**src/rtl/datapath_if.sv**
```systemverilog
// Control and data bundle between the sequencing FSM (master) and the execution datapath (slave).
interface datapath_if;
    logic [2:0]  readnum;
    logic [1:0]  vsel;
    logic        loada;
    logic        loadb;
    logic [1:0]  shift;
    logic        asel;
    logic        bsel;
    logic [1:0]  ALUop;
    logic        loadc;
    logic        loads;
    logic [2:0]  writenum;
    logic        write;
    logic [15:0] sximm8;
    logic [15:0] sximm5;
    logic [7:0]  PC;
    logic [15:0] mdata;
    logic [2:0]  status_out;
    logic [15:0] datapath_out;

    modport master (
        output readnum, vsel, loada, loadb, shift, asel, bsel, ALUop,
               loadc, loads, writenum, write, sximm8, sximm5, PC, mdata,
        input  status_out, datapath_out
    );

    modport slave (
        input  readnum, vsel, loada, loadb, shift, asel, bsel, ALUop,
               loadc, loads, writenum, write, sximm8, sximm5, PC, mdata,
        output status_out, datapath_out
    );
endinterface

```
**src/rtl/datapath.sv**
```systemverilog
// 16-bit execution datapath: 8x16 register file, A/B operand registers, shifter,
// 4-op ALU, result register C and {N,V,Z} status register.
module datapath (
    input  logic         clk,
    input  logic         reset,
    datapath_if.slave    dp
);
    logic [15:0] regs_q [8];
    logic [15:0] regs_d [8];
    logic [15:0] a_q, a_d;
    logic [15:0] b_q, b_d;
    logic [15:0] c_q, c_d;
    logic [2:0]  status_q, status_d;

    logic [15:0] data_in;
    logic [15:0] read_data;
    logic [15:0] b_shifted;
    logic [15:0] ain;
    logic [15:0] bin;
    logic [15:0] alu_out;
    logic        flag_n;
    logic        flag_v;
    logic        flag_z;

    always_comb begin
        data_in = c_q;
        case (dp.vsel)
            2'b00:   data_in = c_q;
            2'b01:   data_in = {8'b0, dp.PC};
            2'b10:   data_in = dp.sximm8;
            default: data_in = dp.mdata;
        endcase
    end

    // Read comes from stored contents, so a same-cycle write to readnum returns the old value.
    assign read_data = regs_q[dp.readnum];

    always_comb begin
        b_shifted = b_q;
        case (dp.shift)
            2'b00:   b_shifted = b_q;
            2'b01:   b_shifted = {b_q[14:0], 1'b0};
            2'b10:   b_shifted = {1'b0, b_q[15:1]};
            default: b_shifted = {b_q[15], b_q[15:1]};
        endcase
    end

    assign ain = dp.asel ? 16'b0 : a_q;
    assign bin = dp.bsel ? dp.sximm5 : b_shifted;

    always_comb begin
        alu_out = 16'b0;
        flag_v  = 1'b0;
        case (dp.ALUop)
            2'b00: begin
                alu_out = ain + bin;
                flag_v  = (ain[15] == bin[15]) && (alu_out[15] != ain[15]);
            end
            2'b01: begin
                alu_out = ain - bin;
                flag_v  = (ain[15] != bin[15]) && (alu_out[15] != ain[15]);
            end
            2'b10:   alu_out = ain & bin;
            default: alu_out = ~bin;
        endcase
    end

    assign flag_n = alu_out[15];
    assign flag_z = (alu_out == 16'b0);

    always_comb begin
        regs_d = regs_q;
        if (dp.write) begin
            regs_d[dp.writenum] = data_in;
        end
        a_d      = dp.loada ? read_data : a_q;
        b_d      = dp.loadb ? read_data : b_q;
        c_d      = dp.loadc ? alu_out : c_q;
        status_d = dp.loads ? {flag_n, flag_v, flag_z} : status_q;
    end

    always_ff @(posedge clk or posedge reset) begin
        if (reset) begin
            for (int i = 0; i < 8; i++) begin
                regs_q[i] <= 16'b0;
            end
            a_q      <= 16'b0;
            b_q      <= 16'b0;
            c_q      <= 16'b0;
            status_q <= 3'b0;
        end else begin
            regs_q   <= regs_d;
            a_q      <= a_d;
            b_q      <= b_d;
            c_q      <= c_d;
            status_q <= status_d;
        end
    end

    assign dp.datapath_out = c_q;
    assign dp.status_out   = status_q;
endmodule

```
**src/flat_wrapper.sv**
```systemverilog
// flat-port wrapper written by rule: the top's interface ports become plain ports
module datapath_flat 
  (clk, reset, dp_readnum, dp_vsel, dp_loada, dp_loadb, dp_shift, dp_asel, dp_bsel, dp_ALUop, dp_loadc, dp_loads, dp_writenum, dp_write, dp_sximm8, dp_sximm5, dp_PC, dp_mdata, dp_status_out, dp_datapath_out);
  datapath_if dp_i ();
  input  logic clk;
  input  logic reset;
  input wire logic [$bits(dp_i.readnum)-1:0] dp_readnum;
  input wire logic [$bits(dp_i.vsel)-1:0] dp_vsel;
  input wire logic [$bits(dp_i.loada)-1:0] dp_loada;
  input wire logic [$bits(dp_i.loadb)-1:0] dp_loadb;
  input wire logic [$bits(dp_i.shift)-1:0] dp_shift;
  input wire logic [$bits(dp_i.asel)-1:0] dp_asel;
  input wire logic [$bits(dp_i.bsel)-1:0] dp_bsel;
  input wire logic [$bits(dp_i.ALUop)-1:0] dp_ALUop;
  input wire logic [$bits(dp_i.loadc)-1:0] dp_loadc;
  input wire logic [$bits(dp_i.loads)-1:0] dp_loads;
  input wire logic [$bits(dp_i.writenum)-1:0] dp_writenum;
  input wire logic [$bits(dp_i.write)-1:0] dp_write;
  input wire logic [$bits(dp_i.sximm8)-1:0] dp_sximm8;
  input wire logic [$bits(dp_i.sximm5)-1:0] dp_sximm5;
  input wire logic [$bits(dp_i.PC)-1:0] dp_PC;
  input wire logic [$bits(dp_i.mdata)-1:0] dp_mdata;
  output wire logic [$bits(dp_i.status_out)-1:0] dp_status_out;
  output wire logic [$bits(dp_i.datapath_out)-1:0] dp_datapath_out;
  assign dp_i.readnum = dp_readnum;
  assign dp_i.vsel = dp_vsel;
  assign dp_i.loada = dp_loada;
  assign dp_i.loadb = dp_loadb;
  assign dp_i.shift = dp_shift;
  assign dp_i.asel = dp_asel;
  assign dp_i.bsel = dp_bsel;
  assign dp_i.ALUop = dp_ALUop;
  assign dp_i.loadc = dp_loadc;
  assign dp_i.loads = dp_loads;
  assign dp_i.writenum = dp_writenum;
  assign dp_i.write = dp_write;
  assign dp_i.sximm8 = dp_sximm8;
  assign dp_i.sximm5 = dp_sximm5;
  assign dp_i.PC = dp_PC;
  assign dp_i.mdata = dp_mdata;
  assign dp_status_out = dp_i.status_out;
  assign dp_datapath_out = dp_i.datapath_out;
  datapath u_core (.clk(clk), .reset(reset), .dp(dp_i));
endmodule
```
**config.mk**
```make
export PLATFORM = ihp-sg13g2
export DESIGN_NAME = datapath_flat
export DESIGN_NICKNAME = d
export VERILOG_FILES = /design/src/rtl/datapath_if.sv /design/src/rtl/datapath.sv /design/src/flat_wrapper.sv
export SDC_FILE = /design/constraint.sdc
export NUM_CORES = 1
export LEC_CHECK = 0
export ABC_AREA = 1
export BUFFER_PORTS_ARGS = -buffer_cell sg13g2_buf_2
export CAP_MARGIN = 0
export CORE_ASPECT_RATIO = 2
export CORE_MARGIN = 22
export CORE_UTILIZATION = 54
export DETAILED_ROUTE_END_ITERATION = 6
export GPL_TIMING_DRIVEN = 0
export HOLD_SLACK_MARGIN = 0.15
export PLACE_DENSITY = 0.78
export SLEW_MARGIN = 20
export SYNTH_ARGS = -nofsm -noshare
export SYNTH_HDL_FRONTEND = slang
export SYNTH_SLANG_ARGS = --single-unit
```
**constraint.sdc**
```tcl
create_clock -name clk -period 3.45 [get_ports clk]
set_clock_uncertainty 0.2 [all_clocks]
set_input_delay 0.345 -clock clk [delete_from_list [all_inputs] [get_ports clk]]
set_output_delay 0.345 -clock clk [all_outputs]
set_load 0.1 [all_outputs]
```
==> tab_implementation.tex, run 1 <==
\begin{tabular}{lr}
\hline
Metric & Value \\
\hline
\multicolumn{2}{l}{\textbf{STA}} \\
Pins over their slew limit & 0 \\
Maximum operating frequency & 309 MHz \\
Hold Fails Final Rpt & 0 \\
Transition time at the pin with the least slew margin & 450 ps \\
Crit share post-route & 93.7\% \\
Time the final worst path needs with I/O delays and setup & 3230 ps \\
Worst slew slack as a fraction of its limit & 82.1\% \\
Number of max-fanout violations in the final report & 1 \\
Final Setup Violations & 0 \\
Post-layout worst setup margin & 216 ps \\
Worst hold slack after final layout & 145 ps \\
\multicolumn{2}{l}{\textbf{Worst setup path}} \\
Family with the most delay on the worst path & simple AND/OR/NAND/NOR gates \\
Peak per-stage delay on the critical path & 180 ps \\
Most prevalent standard cell on the critical path & nand2\_2 \\
CP required & 3490 ps \\
Reg2reg start & u\_core.b\_q[3]\$\_DFFE\_PP0P\_ \\
Startpoint type of the worst setup path & primary input \\
Register-to-register setup slack & 280 ps \\
Max stage delay cell, worst path & o21ai\_1 \\
Count of cell instances traversed by the critical path & 37 \\
CP max FO & 8 \\
Signal arrival time at the worst endpoint & 3270 ps \\
Terminus of the critical flop-to-flop path & u\_core.dp.status\_out[1]\$\_DFFE\_PP0P\_ \\
Sum of buffers and inverters on the critical path & 11 \\
CP Capture Type & register \\
Critical path class & in -> reg \\
Number of cells on the worst reg-to-reg path & 34 \\
\multicolumn{2}{l}{\textbf{Clock network}} \\
Root Driver & buf\_8 \\
Insertion delay to the later sink of the worst-skew pair & 380 ps \\
Max clock buf depth & 3 \\
Post-CTS clock slew at the launch and capture registers of the worst setup and hold paths & 30 ps \\
Maximum level of the CTS H-tree & 5 \\
Number of sinks on the clock net & 179 \\
CTS tree & done \\
Clock buffers created by TritonCTS & 49 \\
\multicolumn{2}{l}{\textbf{Pwr}} \\
Total chip power & 0.00735 W \\
Leakage Power & 830 nW \\
Clock share of power & 28.5\% \\
Combinational share of power & 23.4\% \\
Worst vdd rail ir drop & 6.48 mV \\
Areal power density over the cells & 301 mW/mm\^{}2 \\
Share of total power in sequential cells & 48.1\% \\
Sw Ratio & 23.5\% \\
Net switching component of the power & 0.00173 W \\
Pint & 0.00562 W \\
\multicolumn{2}{l}{\textbf{Detailed routing}} \\
Metal4 Wirelength & 11.0 mm \\
Starting DRC count in detailed routing & 1200 \\
Metal2 Routed Length & 27.4 mm \\
Drt via density & 6.88 \\
ANT nets after route & 0 \\
Number of vias in the routed layout & 11636 \\
DRC Markers & 0 \\
Total length of routed wires & 55.4 mm \\
First-pass iteration count of the detailed router & 5 \\
Average routed wire per standard cell & 32.8 um \\
Routed length on Metal3 & 16.9 mm \\
\multicolumn{2}{l}{\textbf{Global route}} \\
Wire length of the first global-routing pass & 82.1 mm \\
Fraction of Metal2 tracks used by global routing & 38.8\% \\
Metal3 Usage GRT & 14.2\% \\
Routing usage on Metal4 & 6.58\% \\
Overall track demand over capacity in global routing & 13.9\% \\
Via count of the first global-routing pass & 10717 \\
Number of antenna violations at the first check in global routing & 0 \\
Busiest layer in global routing & Metal2 \\
Overall overflow remaining after global route & 0 \\
Pin count of the biggest net entering global routing & 17 \\
\multicolumn{2}{l}{\textbf{Floorplanning}} \\
Chip height & 306 um \\
Horizontal extent of the die & 175 um \\
Starting density of the core & 54.3\% \\
Die ar. & 0.0534 mm\^{}2 \\
Total number of placement rows & 69 \\
Number of tap cells added at floorplan & 0 \\
I/O pin count & 96 \\
Area of the core region & 0.0341 mm\^{}2 \\
\multicolumn{2}{l}{\textbf{Synth}} \\
Dominant register cell in the synthesized netlist & dfrbpq\_1 \\
Cell with the most instances after synthesis & dfrbpq\_1 \\
Leading post-synthesis cells by cell area & dfrbpq\_1, o21ai\_1, mux2\_1 \\
Number of distinct library cells after synthesis & 28 \\
Share of synthesized area occupied by flip-flops and latches & 47.5\% \\
Cell type with the highest aggregate area in the netlist & dfrbpq\_1 \\
Net count of the mapped netlist & 1343 \\
Post-synthesis instance area & 0.0185 mm\^{}2 \\
Post-synthesis sequential element count & 179 \\
Cells after synthesis & 1266 \\
Leading post-synthesis cells by instance count & dfrbpq\_1, o21ai\_1, nand2\_1 \\
Number of synthesis warnings & 1 \\
Per-instance average area after synthesis & 14.6 um\^{}2 \\
Post-synth top area share & 47.5\% \\
\multicolumn{2}{l}{\textbf{Final layout}} \\
Number of diodes & 0 \\
\# nets final & 1757 \\
Share of cells above drive strength 1 & 12.3\% \\
Final Cell Area & 0.0244 mm\^{}2 \\
Count of filler cells inserted in the layout & 1429 \\
Non-Filler Instances & 1691 \\
Syn-to-layout area delta & 32.0\% \\
\multicolumn{2}{l}{\textbf{Outcome}} \\
Failing checks & fanout limit \\
Status & finished, violations left \\
\multicolumn{2}{l}{\textbf{Placed design}} \\
Post-DP Area & 0.0199 mm\^{}2 \\
Input/output buffers & 85 \\
Number of instances in the placed design & 1445 \\
Minimum setup slack after placement & 38.4 ps \\
RePlAce Congestion & 0.504 \\
HPWL reported at the end of detailed placement & 37.9 mm \\
\multicolumn{2}{l}{\textbf{Worst hold path}} \\
Worst hold path endpoint & u\_core.b\_q[4]\$\_DFFE\_PP0P\_ \\
Worst hold path type & reg -> reg \\
Cell count of the worst hold path & 2 \\
Origin of the worst min-delay path & u\_core.b\_q[4]\$\_DFFE\_PP0P\_ \\
\multicolumn{2}{l}{\textbf{Flow run}} \\
Max-cap violations & 0 \\
\hline
\end{tabular}
==> per-stage QoR <==
step                      util, %  setup TNS [ps]
after floorplan                 -               0
after global placement       56.5               0
after detailed placement     58.5               0
after CTS                    71.1               0
after global routing         71.6           -50.1
final                        71.6               0
==> per-layer routing <==
| metal | part of all wire (%) | up-vias |
|---|---|---|
| Metal3 | 31 | 994 |
| Metal1 | - | 5211 |
| Metal2 | 49 | 5419 |
| Metal5 | 0.087 | - |
| Metal4 | 20 | 12 |
==> area by class of cell <==
class	count	area, um^2	area share, %
repair buffers	363	4300	17.6
clock buffers	49	1500	6.17
flip-flops and latches	179	8770	36.0
inverters	147	811	3.33
clock inverters	13	70.8	0.290
plain buffers	84	662	2.72
multi-input cells	856	8260	33.9
==> sequential cells by signal (all words and copies together), names as in the netlist <==
name,count
u_core.regs_q,128
u_core.a_q,16
u_core.b_q,16
u_core.dp.datapath_out,16
u_core.dp.status_out,3
==> tightest hold or removal path: cells and delay by family, from the launching register on <==
family          cells  cell delay [ps]
simple gates        1               80
flops               1              200
compound gates      1               40
==> power groups by stage <==
stage	Combinational, W	Sequential [W]	Clock (W)
finish	0.00172	0.00353	0.00209
global route	0.00183	0.00355	0.00217
floorplan	0.000653	0.00366	0
global placement	0.00106	0.00356	0
detailed placement	0.00112	0.00355	0
CTS	0.00163	0.00350	0.00205
==> cells in the final DEF (no fill, tap or decap) <==
| cell type | netlist | layout |
|---|---|---|
| o21ai_1 | 167 | 167 |
| nand2b_2 | 2 | 2 |
| inv_2 | 2 | 3 |
| nand2b_1 | 18 | 18 |
| dfrbpq_2 | 0 | 2 |
| nor3_1 | 11 | 11 |
| a22oi_1 | 44 | 44 |
| inv_1 | 144 | 156 |
| buf_2 | 2 | 89 |
| nand3b_1 | 4 | 4 |
| nand2_1 | 161 | 160 |
| dlygate4sd3_1 | 0 | 165 |
| buf_4 | 0 | 2 |
| nor2_1 | 83 | 83 |
| buf_1 | 79 | 188 |
| xnor2_1 | 3 | 3 |
| mux2_1 | 75 | 75 |
| or2_1 | 1 | 1 |
| buf_16 | 0 | 16 |
| nor2b_1 | 11 | 11 |
| and2_1 | 2 | 2 |
| and3_1 | 1 | 1 |
| nand2_2 | 46 | 47 |
| a21oi_2 | 2 | 6 |
| inv_4 | 1 | 1 |
| dfrbpq_1 | 179 | 177 |
| nor2_2 | 3 | 3 |
| nand3_1 | 79 | 79 |
| nor4_1 | 2 | 2 |
| and3_2 | 1 | 1 |
| buf_8 | 3 | 36 |
| a21oi_1 | 140 | 136 |
==> how the worst max path moves through the flow <==
stage / startpoint / endpoint / slack [ps]
floorplan: dp_shift[1] / u_core.dp.datapath_out[15]$_DFFE_PP0P_ / 800
CTS: dp_bsel / u_core.dp.status_out[2]$_DFFE_PP0P_ / 130
global route: dp_shift[1] / u_core.dp.status_out[1]$_DFFE_PP0P_ / -50
global placement: dp_shift[0] / u_core.dp.status_out[0]$_DFFE_PP0P_ / 320
detailed placement: dp_bsel / u_core.dp.status_out[0]$_DFFE_PP0P_ / 40
finish: dp_shift[1] / u_core.dp.status_out[1]$_DFFE_PP0P_ / 220
==> what timing repair did <==
item / 4_1_cts / 5_1_grt
setup buffers: 0 / 19
gates resized for setup: 0 / 13
endpoints found under the setup margin: 0 / 1
hold buffers: 165 / 0
endpoints found under the hold margin: 161 / 0
==> logic make-up after synthesis <==
| family | synth area share, % |
|---|---|
| xor gates and xnor gates | 0.236 |
| DFF | 47.5 |
| muxes | 7.37 |
| buffers and inverters | 7.96 |
| AOI/OAI and AO/OA | 17.8 |
| and+or+nand+nor | 19.2 |
Power figures use the tool's default switching activity.
==> run 2, diff against run 1 <==
--- a/config.mk
+++ b/config.mk
@@ -14,8 +14,7 @@
 export DETAILED_ROUTE_END_ITERATION = 6
 export GPL_TIMING_DRIVEN = 0
 export HOLD_SLACK_MARGIN = 0.15
-export PLACE_DENSITY = 0.78
-export SLEW_MARGIN = 20
+export PLACE_DENSITY = 0.88
 export SYNTH_ARGS = -nofsm -noshare
 export SYNTH_HDL_FRONTEND = slang
 export SYNTH_SLANG_ARGS = --single-unit
==> run 2 against run 1 <==
Effect of this change:
- the flow still finishes with violations (fanout limit)
- sequential share of layout area grew 0.54 points
- power grew 0.51%
- via count grew 4.6%
- design area shrank 1.5%
- count of clock-buffer cells in the layout is the same
- global-route usage grew 1.1 points
- combinational power is essentially flat
==> tab_implementation.tex, run 2 (synthesis results as in run 1) <==
\begin{tabular}{lr}
\hline
Metric & Value \\
\hline
\multicolumn{2}{l}{\textbf{Worst setup path}} \\
Signal arrival time at the worst endpoint & 3390 ps \\
Most prevalent standard cell on the critical path & nand2\_2 \\
CP required & 3510 ps \\
Startpoint type of the worst setup path & primary input \\
CP max FO & 8 \\
CP Capture Type & register \\
Critical path class & in -> reg \\
Peak per-stage delay on the critical path & 360 ps \\
Max stage delay cell, worst path & dlygate4sd3\_1 \\
\multicolumn{2}{l}{\textbf{STA}} \\
Final Setup Violations & 0 \\
Pins over their slew limit & 0 \\
Hold Fails Final Rpt & 0 \\
Time the final worst path needs with I/O delays and setup & 3330 ps \\
Crit share post-route & 96.6\% \\
Setup TNS & 0 ps \\
Number of max-fanout violations in the final report & 1 \\
Transition time at the pin with the least slew margin & 492 ps \\
Worst slew slack as a fraction of its limit & 80.4\% \\
Maximum operating frequency & 300 MHz \\
\multicolumn{2}{l}{\textbf{Detailed routing}} \\
Average routed wire per standard cell & 36.2 um \\
Routed length on Metal3 & 18.1 mm \\
Number of vias in the routed layout & 12176 \\
First-pass iteration count of the detailed router & 5 \\
Drt via density & 7.32 \\
DRC Markers & 0 \\
ANT nets after route & 0 \\
Metal2 Routed Length & 27.0 mm \\
Metal4 Wirelength & 14.8 mm \\
Starting DRC count in detailed routing & 1485 \\
Total length of routed wires & 60.1 mm \\
\multicolumn{2}{l}{\textbf{Global route}} \\
Pin count of the biggest net entering global routing & 17 \\
Wire length of the first global-routing pass & 87.8 mm \\
Number of antenna violations at the first check in global routing & 0 \\
Overall overflow remaining after global route & 0 \\
Overall track demand over capacity in global routing & 15.0\% \\
Via count of the first global-routing pass & 11291 \\
\multicolumn{2}{l}{\textbf{Pwr}} \\
Combinational share of power & 23.1\% \\
Sw Ratio & 24.6\% \\
Pint & 0.00557 W \\
Net switching component of the power & 0.00181 W \\
Leakage Power & 873 nW \\
Clock share of power & 28.8\% \\
Areal power density over the cells & 308 mW/mm\^{}2 \\
Share of total power in sequential cells & 48.1\% \\
Worst vdd rail ir drop & 6.07 mV \\
\multicolumn{2}{l}{\textbf{Clock network}} \\
Insertion delay to the later sink of the worst-skew pair & 380 ps \\
CTS tree & done \\
Maximum level of the CTS H-tree & 5 \\
Clock buffers created by TritonCTS & 49 \\
Root Driver & buf\_8 \\
Post-CTS clock slew at the launch and capture registers of the worst setup and hold paths & 30 ps \\
Number of sinks on the clock net & 179 \\
Max clock buf depth & 3 \\
\multicolumn{2}{l}{\textbf{Final layout}} \\
Top library cells by usage in the layout, fill and taps aside & dfrbpq\_1, buf\_1, o21ai\_1 \\
Commonest non-fill, non-tap cell in the layout & dfrbpq\_1 \\
\# nets final & 1729 \\
Register ranked first by flip-flop count & u\_core.regs\_q \\
Syn-to-layout area delta & 30.0\% \\
Final standard cell utilization of the core & 70.5\% \\
Number of diodes & 0 \\
Share of cells above drive strength 1 & 12.0\% \\
Flip-flop count of the largest register, all copies and words added & 128 \\
\multicolumn{2}{l}{\textbf{Floorplanning}} \\
Area of the core region & 0.0341 mm\^{}2 \\
Total number of placement rows & 69 \\
Die ar. & 0.0534 mm\^{}2 \\
Chip height & 306 um \\
Number of tap cells added at floorplan & 0 \\
Starting density of the core & 54.3\% \\
Horizontal extent of the die & 175 um \\
I/O pin count & 96 \\
\multicolumn{2}{l}{\textbf{Worst hold path}} \\
Worst hold path type & reg -> reg \\
\multicolumn{2}{l}{\textbf{Placed design}} \\
RePlAce Congestion & 0.514 \\
HPWL reported at the end of detailed placement & 38.1 mm \\
Input/output buffers & 85 \\
\multicolumn{2}{l}{\textbf{Outcome}} \\
Status & finished, violations left \\
Failing checks & fanout limit \\
\multicolumn{2}{l}{\textbf{Flow run}} \\
Max-cap violations & 0 \\
\hline
\end{tabular}
-- run 2: cell types whose count changed in the layout (fill, tap and decap cells not counted) --
cell / change
inv_1: -1
nand2_2: -1
dlygate4sd3_1: -14
buf_4: -2
buf_2: -1
buf_1: -11
inv_2: +1
dfrbpq_2: -2
a21oi_1: +4
a21oi_2: -4
dfrbpq_1: +2
nand2_1: +1
-- run 2: area by class of cell --
class | instances | area, um^2
buffer | 84 | 662
clock buffer | 49 | 1500
clock inverter | 13 | 70.8
fill | 1311 | 10000
inverter | 147 | 813
multi-input combinational | 856 | 8240
sequential | 179 | 8770
timing repair buffer | 335 | 3960
-- run 2: through the flow --
stage | std cells | total power (W) | hold WS, ps | setup slack [ps] | area, um^2
final | 1663 | 0.00738 | 145 | 118 | 24000
after global routing | 1663 | 0.00756 | 152 | -29.4 | 24000
after CTS | 1658 | 0.00718 | 151 | 192 | 24000
after detailed placement | 1445 | 0.00468 | 89.0 | 86.5 | 19900
after global placement | 1351 | 0.00461 | 89.0 | 393 | 19200
after floorplan | 1266 | 0.00432 | 79.4 | 803 | 18500
-- run 2: worst max-delay path: cells and delay by family --
family	cells	cell delay (ps)
buffers and inverters	5	930
and+or+nand+nor	29	1950
AOI/OAI and AO/OA	2	170
-- run 2: worst paths after layout --
check	startpoint	endpoint	slack, ps	depth (start not counted)
worst max-delay path	dp_shift[1]	u_core.dp.status_out[2]$_DFFE_PP0P_	120	36
max in group asynchronous	reset	u_core.regs_q[43]$_DFFE_PP0P_	1810	7
worst min register to register	u_core.b_q[15]$_DFFE_PP0P_	u_core.b_q[15]$_DFFE_PP0P_	150	2
worst max register to register	u_core.b_q[2]$_DFFE_PP0P_	u_core.dp.status_out[2]$_DFFE_PP0P_	220	28
min in group asynchronous	reset	u_core.regs_q[7]$_DFFE_PP0P_	330	4
worst min-delay path	u_core.b_q[15]$_DFFE_PP0P_	u_core.b_q[15]$_DFFE_PP0P_	150	2
-- run 2: power groups by stage --
stage          registers, W  clock network [W]  logic, W
6_report            0.00355            0.00212   0.00171
5_1_grt             0.00357            0.00219   0.00180
4_1_cts             0.00352            0.00206   0.00161
3_5_place_dp        0.00356                  0   0.00112
3_3_place_gp        0.00356                  0   0.00105
2_1_floorplan       0.00366                  0  0.000653
-- run 2: repair_timing --
item                                    CTS  global route
hold endpoints to repair                148             0
endpoints found under the setup margin    0             1
setup buffers                             0             5
hold buffers                            151             0
gates resized for setup                   0             2
-- run 2: metal layers --
metal   vias up  global-route usage, %  share of wire (%)
Metal1     5154                      -                  -
Metal2     5607                   40.3                 45
Metal3     1386                   15.1                 30
Metal4       29                   9.16                 25
Metal5        -                      0               0.26
==> run 3, diff against run 2 <==
--- a/config.mk
+++ b/config.mk
@@ -15,6 +15,7 @@
 export GPL_TIMING_DRIVEN = 0
 export HOLD_SLACK_MARGIN = 0.15
 export PLACE_DENSITY = 0.88
+export SETUP_SLACK_MARGIN = 0.3
 export SYNTH_ARGS = -nofsm -noshare
 export SYNTH_HDL_FRONTEND = slang
 export SYNTH_SLANG_ARGS = --single-unit
==> run 3 against run 2 <==
Effect of this change:
- non-clock buffer count grew 4
- largest cell class unchanged
- maximum frequency grew 10%
- the run still ends with fanout limit unresolved
- power grew 0.23%
- critical endpoint is now u_core.dp.status_out[0]$_DFFE_PP0P_
- flip-flop and latch count is the same
- combinational power is essentially flat
- worst hold slack lost 6.4 ps
- final cell count grew 0.24%
- sequential share of layout area shrank 0.096 points
- global-route usage grew 0.11 points
- critical path depth shrank 12
- highest routed layer unchanged
- critical path type unchanged
==> tab_implementation.tex, run 3 (synthesis results as in run 1) <==
\begin{tabular}{lr}
\hline
Metric & Value \\
\hline
\multicolumn{2}{l}{\textbf{Floorplanning}} \\
I/O pin count & 96 \\
Die ar. & 0.0534 mm\^{}2 \\
Area of the core region & 0.0341 mm\^{}2 \\
Horizontal extent of the die & 175 um \\
Starting density of the core & 54.3\% \\
Number of tap cells added at floorplan & 0 \\
Total number of placement rows & 69 \\
Chip height & 306 um \\
\multicolumn{2}{l}{\textbf{Final layout}} \\
Flip-flop count of the largest register, all copies and words added & 128 \\
Register ranked first by flip-flop count & u\_core.regs\_q \\
Commonest non-fill, non-tap cell in the layout & dfrbpq\_1 \\
Syn-to-layout area delta & 30.3\% \\
Number of diodes & 0 \\
Final Cell Area & 0.0241 mm\^{}2 \\
Top library cells by usage in the layout, fill and taps aside & dfrbpq\_1, buf\_1, o21ai\_1 \\
Share of cells above drive strength 1 & 12.4\% \\
Non-Filler Instances & 1667 \\
\# nets final & 1733 \\
\multicolumn{2}{l}{\textbf{STA}} \\
Crit share post-route & 87.8\% \\
Final Setup Violations & 0 \\
Number of max-fanout violations in the final report & 1 \\
Hold Fails Final Rpt & 0 \\
Transition time at the pin with the least slew margin & 435 ps \\
Worst slew slack as a fraction of its limit & 82.6\% \\
Pins over their slew limit & 0 \\
Unrepaired setup endpoints after global routing & no \\
Worst hold slack after final layout & 139 ps \\
Maximum operating frequency & 330 MHz \\
Time the final worst path needs with I/O delays and setup & 3030 ps \\
Setup TNS & 0 ps \\
\multicolumn{2}{l}{\textbf{Pwr}} \\
Sw Ratio & 24.7\% \\
Net switching component of the power & 0.00183 W \\
Combinational share of power & 23.2\% \\
Worst vdd rail ir drop & 7.19 mV \\
Areal power density over the cells & 307 mW/mm\^{}2 \\
Pint & 0.00557 W \\
Clock share of power & 28.7\% \\
Total chip power & 0.00740 W \\
Share of total power in sequential cells & 48.1\% \\
Leakage Power & 874 nW \\
\multicolumn{2}{l}{\textbf{Clock network}} \\
Clock buffers created by TritonCTS & 49 \\
Number of sinks on the clock net & 179 \\
Post-CTS clock slew at the launch and capture registers of the worst setup and hold paths & 30 ps \\
Max clock buf depth & 3 \\
CTS tree & done \\
Root Driver & buf\_8 \\
Insertion delay to the later sink of the worst-skew pair & 380 ps \\
Maximum level of the CTS H-tree & 5 \\
\multicolumn{2}{l}{\textbf{Detailed routing}} \\
Total length of routed wires & 60.8 mm \\
DRC Markers & 0 \\
ANT nets after route & 0 \\
Starting DRC count in detailed routing & 1415 \\
Drt via density & 7.40 \\
First-pass iteration count of the detailed router & 4 \\
Number of vias in the routed layout & 12329 \\
Average routed wire per standard cell & 36.5 um \\
\multicolumn{2}{l}{\textbf{Global route}} \\
Overall track demand over capacity in global routing & 15.2\% \\
Via count of the first global-routing pass & 11414 \\
Pin count of the biggest net entering global routing & 17 \\
Number of antenna violations at the first check in global routing & 0 \\
Wire length of the first global-routing pass & 88.7 mm \\
Overall overflow remaining after global route & 0 \\
\multicolumn{2}{l}{\textbf{Placed design}} \\
RePlAce Congestion & 0.514 \\
HPWL reported at the end of detailed placement & 38.1 mm \\
Number of instances in the placed design & 1445 \\
Input/output buffers & 85 \\
Post-DP Area & 0.0199 mm\^{}2 \\
\multicolumn{2}{l}{\textbf{Worst setup path}} \\
Register-to-register setup slack & 420 ps \\
Critical path class & in -> reg \\
Peak per-stage delay on the critical path & 400 ps \\
Number of cells on the worst reg-to-reg path & 25 \\
Reg2reg start & u\_core.b\_q[2]\$\_DFFE\_PP0P\_ \\
Cells along the critical path & buf\_8 -> buf\_2 -> nor2\_2 -> nand2\_2 -> nand3\_1 -> buf\_2 -> nand3\_1 -> inv\_1 -> nor2\_1 -> inv\_1 -> a21oi\_1 -> o21ai\_1 -> nand3\_1 -> nor4\_1 -> nand2\_1 -> nor4\_2 -> nand2b\_1 -> nor3\_2 -> nand2b\_1 -> nor2\_2 -> nand3\_1 -> nor2\_1 -> nand3\_1 -> nand2\_1 \\
CP required & 3510 ps \\
CP Capture Type & register \\
Max stage delay cell, worst path & nand3\_1 \\
Most prevalent standard cell on the critical path & nand3\_1 \\
Signal arrival time at the worst endpoint & 3090 ps \\
End point of the critical path & u\_core.dp.status\_out[0]\$\_DFFE\_PP0P\_ \\
Start point of the critical path & dp\_shift[1] \\
Startpoint type of the worst setup path & primary input \\
CP max FO & 8 \\
Terminus of the critical flop-to-flop path & u\_core.dp.status\_out[0]\$\_DFFE\_PP0P\_ \\
\multicolumn{2}{l}{\textbf{Worst hold path}} \\
Worst hold path type & reg -> reg \\
\multicolumn{2}{l}{\textbf{Outcome}} \\
Status & finished, violations left \\
Failing checks & fanout limit \\
\multicolumn{2}{l}{\textbf{Flow run}} \\
Max-cap violations & 0 \\
\hline
\end{tabular}
## run 3: what timing repair did
item                                    in CTS  in global routing
hold buffers                               151                  0
resized for setup                            0                  8
endpoints found under the setup margin       0                  3
setup buffers                                0                  9
hold endpoints to repair                   148                  0
## run 3: critical path: cells and delay by family
kind	cells	cell delay, ps
AO/OA/AOI/OAI	2	160
buffers and inverters	5	460
AND/OR/NAND/NOR	17	2110
## run 3: per-stage QoR
step	utilization, %	worst slack (ps)
after floorplan	-	803
after global placement	56.5	393
after detailed placement	58.5	86.5
after CTS	70.4	463
after global routing	70.7	265
final	70.7	421
## run 3: how the worst min path moves through the flow
stage | startpoint | end | slack (ps) | depth (start not counted)
2_1_floorplan | u_core.a_q[0]$_DFFE_PP0P_ | u_core.a_q[0]$_DFFE_PP0P_ | 80 | 2
3_3_place_gp | u_core.dp.status_out[0]$_DFFE_PP0P_ | u_core.dp.status_out[0]$_DFFE_PP0P_ | 90 | 2
3_5_place_dp | u_core.dp.status_out[0]$_DFFE_PP0P_ | u_core.dp.status_out[0]$_DFFE_PP0P_ | 90 | 2
4_1_cts | u_core.a_q[10]$_DFFE_PP0P_ | u_core.a_q[10]$_DFFE_PP0P_ | 150 | 2
5_1_grt | u_core.regs_q[4]$_DFFE_PP0P_ | u_core.regs_q[4]$_DFFE_PP0P_ | 150 | 1
6_report | u_core.a_q[14]$_DFFE_PP0P_ | u_core.a_q[14]$_DFFE_PP0P_ | 140 | 2
## run 3: power by group through the flow
| stage | registers [W] | clock network, W | logic [W] |
|---|---|---|---|
| 3_3_place_gp | 0.00356 | 0 | 0.00105 |
| 5_1_grt | 0.00358 | 0.00219 | 0.00180 |
| 6_report | 0.00356 | 0.00213 | 0.00172 |
| 2_1_floorplan | 0.00366 | 0 | 0.000653 |
| 3_5_place_dp | 0.00356 | 0 | 0.00112 |
| 4_1_cts | 0.00352 | 0.00206 | 0.00161 |
## run 3: metal layers
layer	vias up	global-route usage (%)	routed length, um
Metal4	30	8.99	14800
Metal1	5172	-	-
Metal3	1394	15.4	18700
Metal5	-	0	115
Metal2	5733	40.5	27200
## run 3: final cells by class
type / instances / area, um^2
Buffer: 84 / 662
Clock buffer: 49 / 1500
Clock inverter: 13 / 70.8
Fill cell: 1291 / 9980
Inverter: 147 / 813
Multi-Input combinational cell: 856 / 8260
Sequential cell: 179 / 8770
Timing Repair Buffer: 339 / 4000
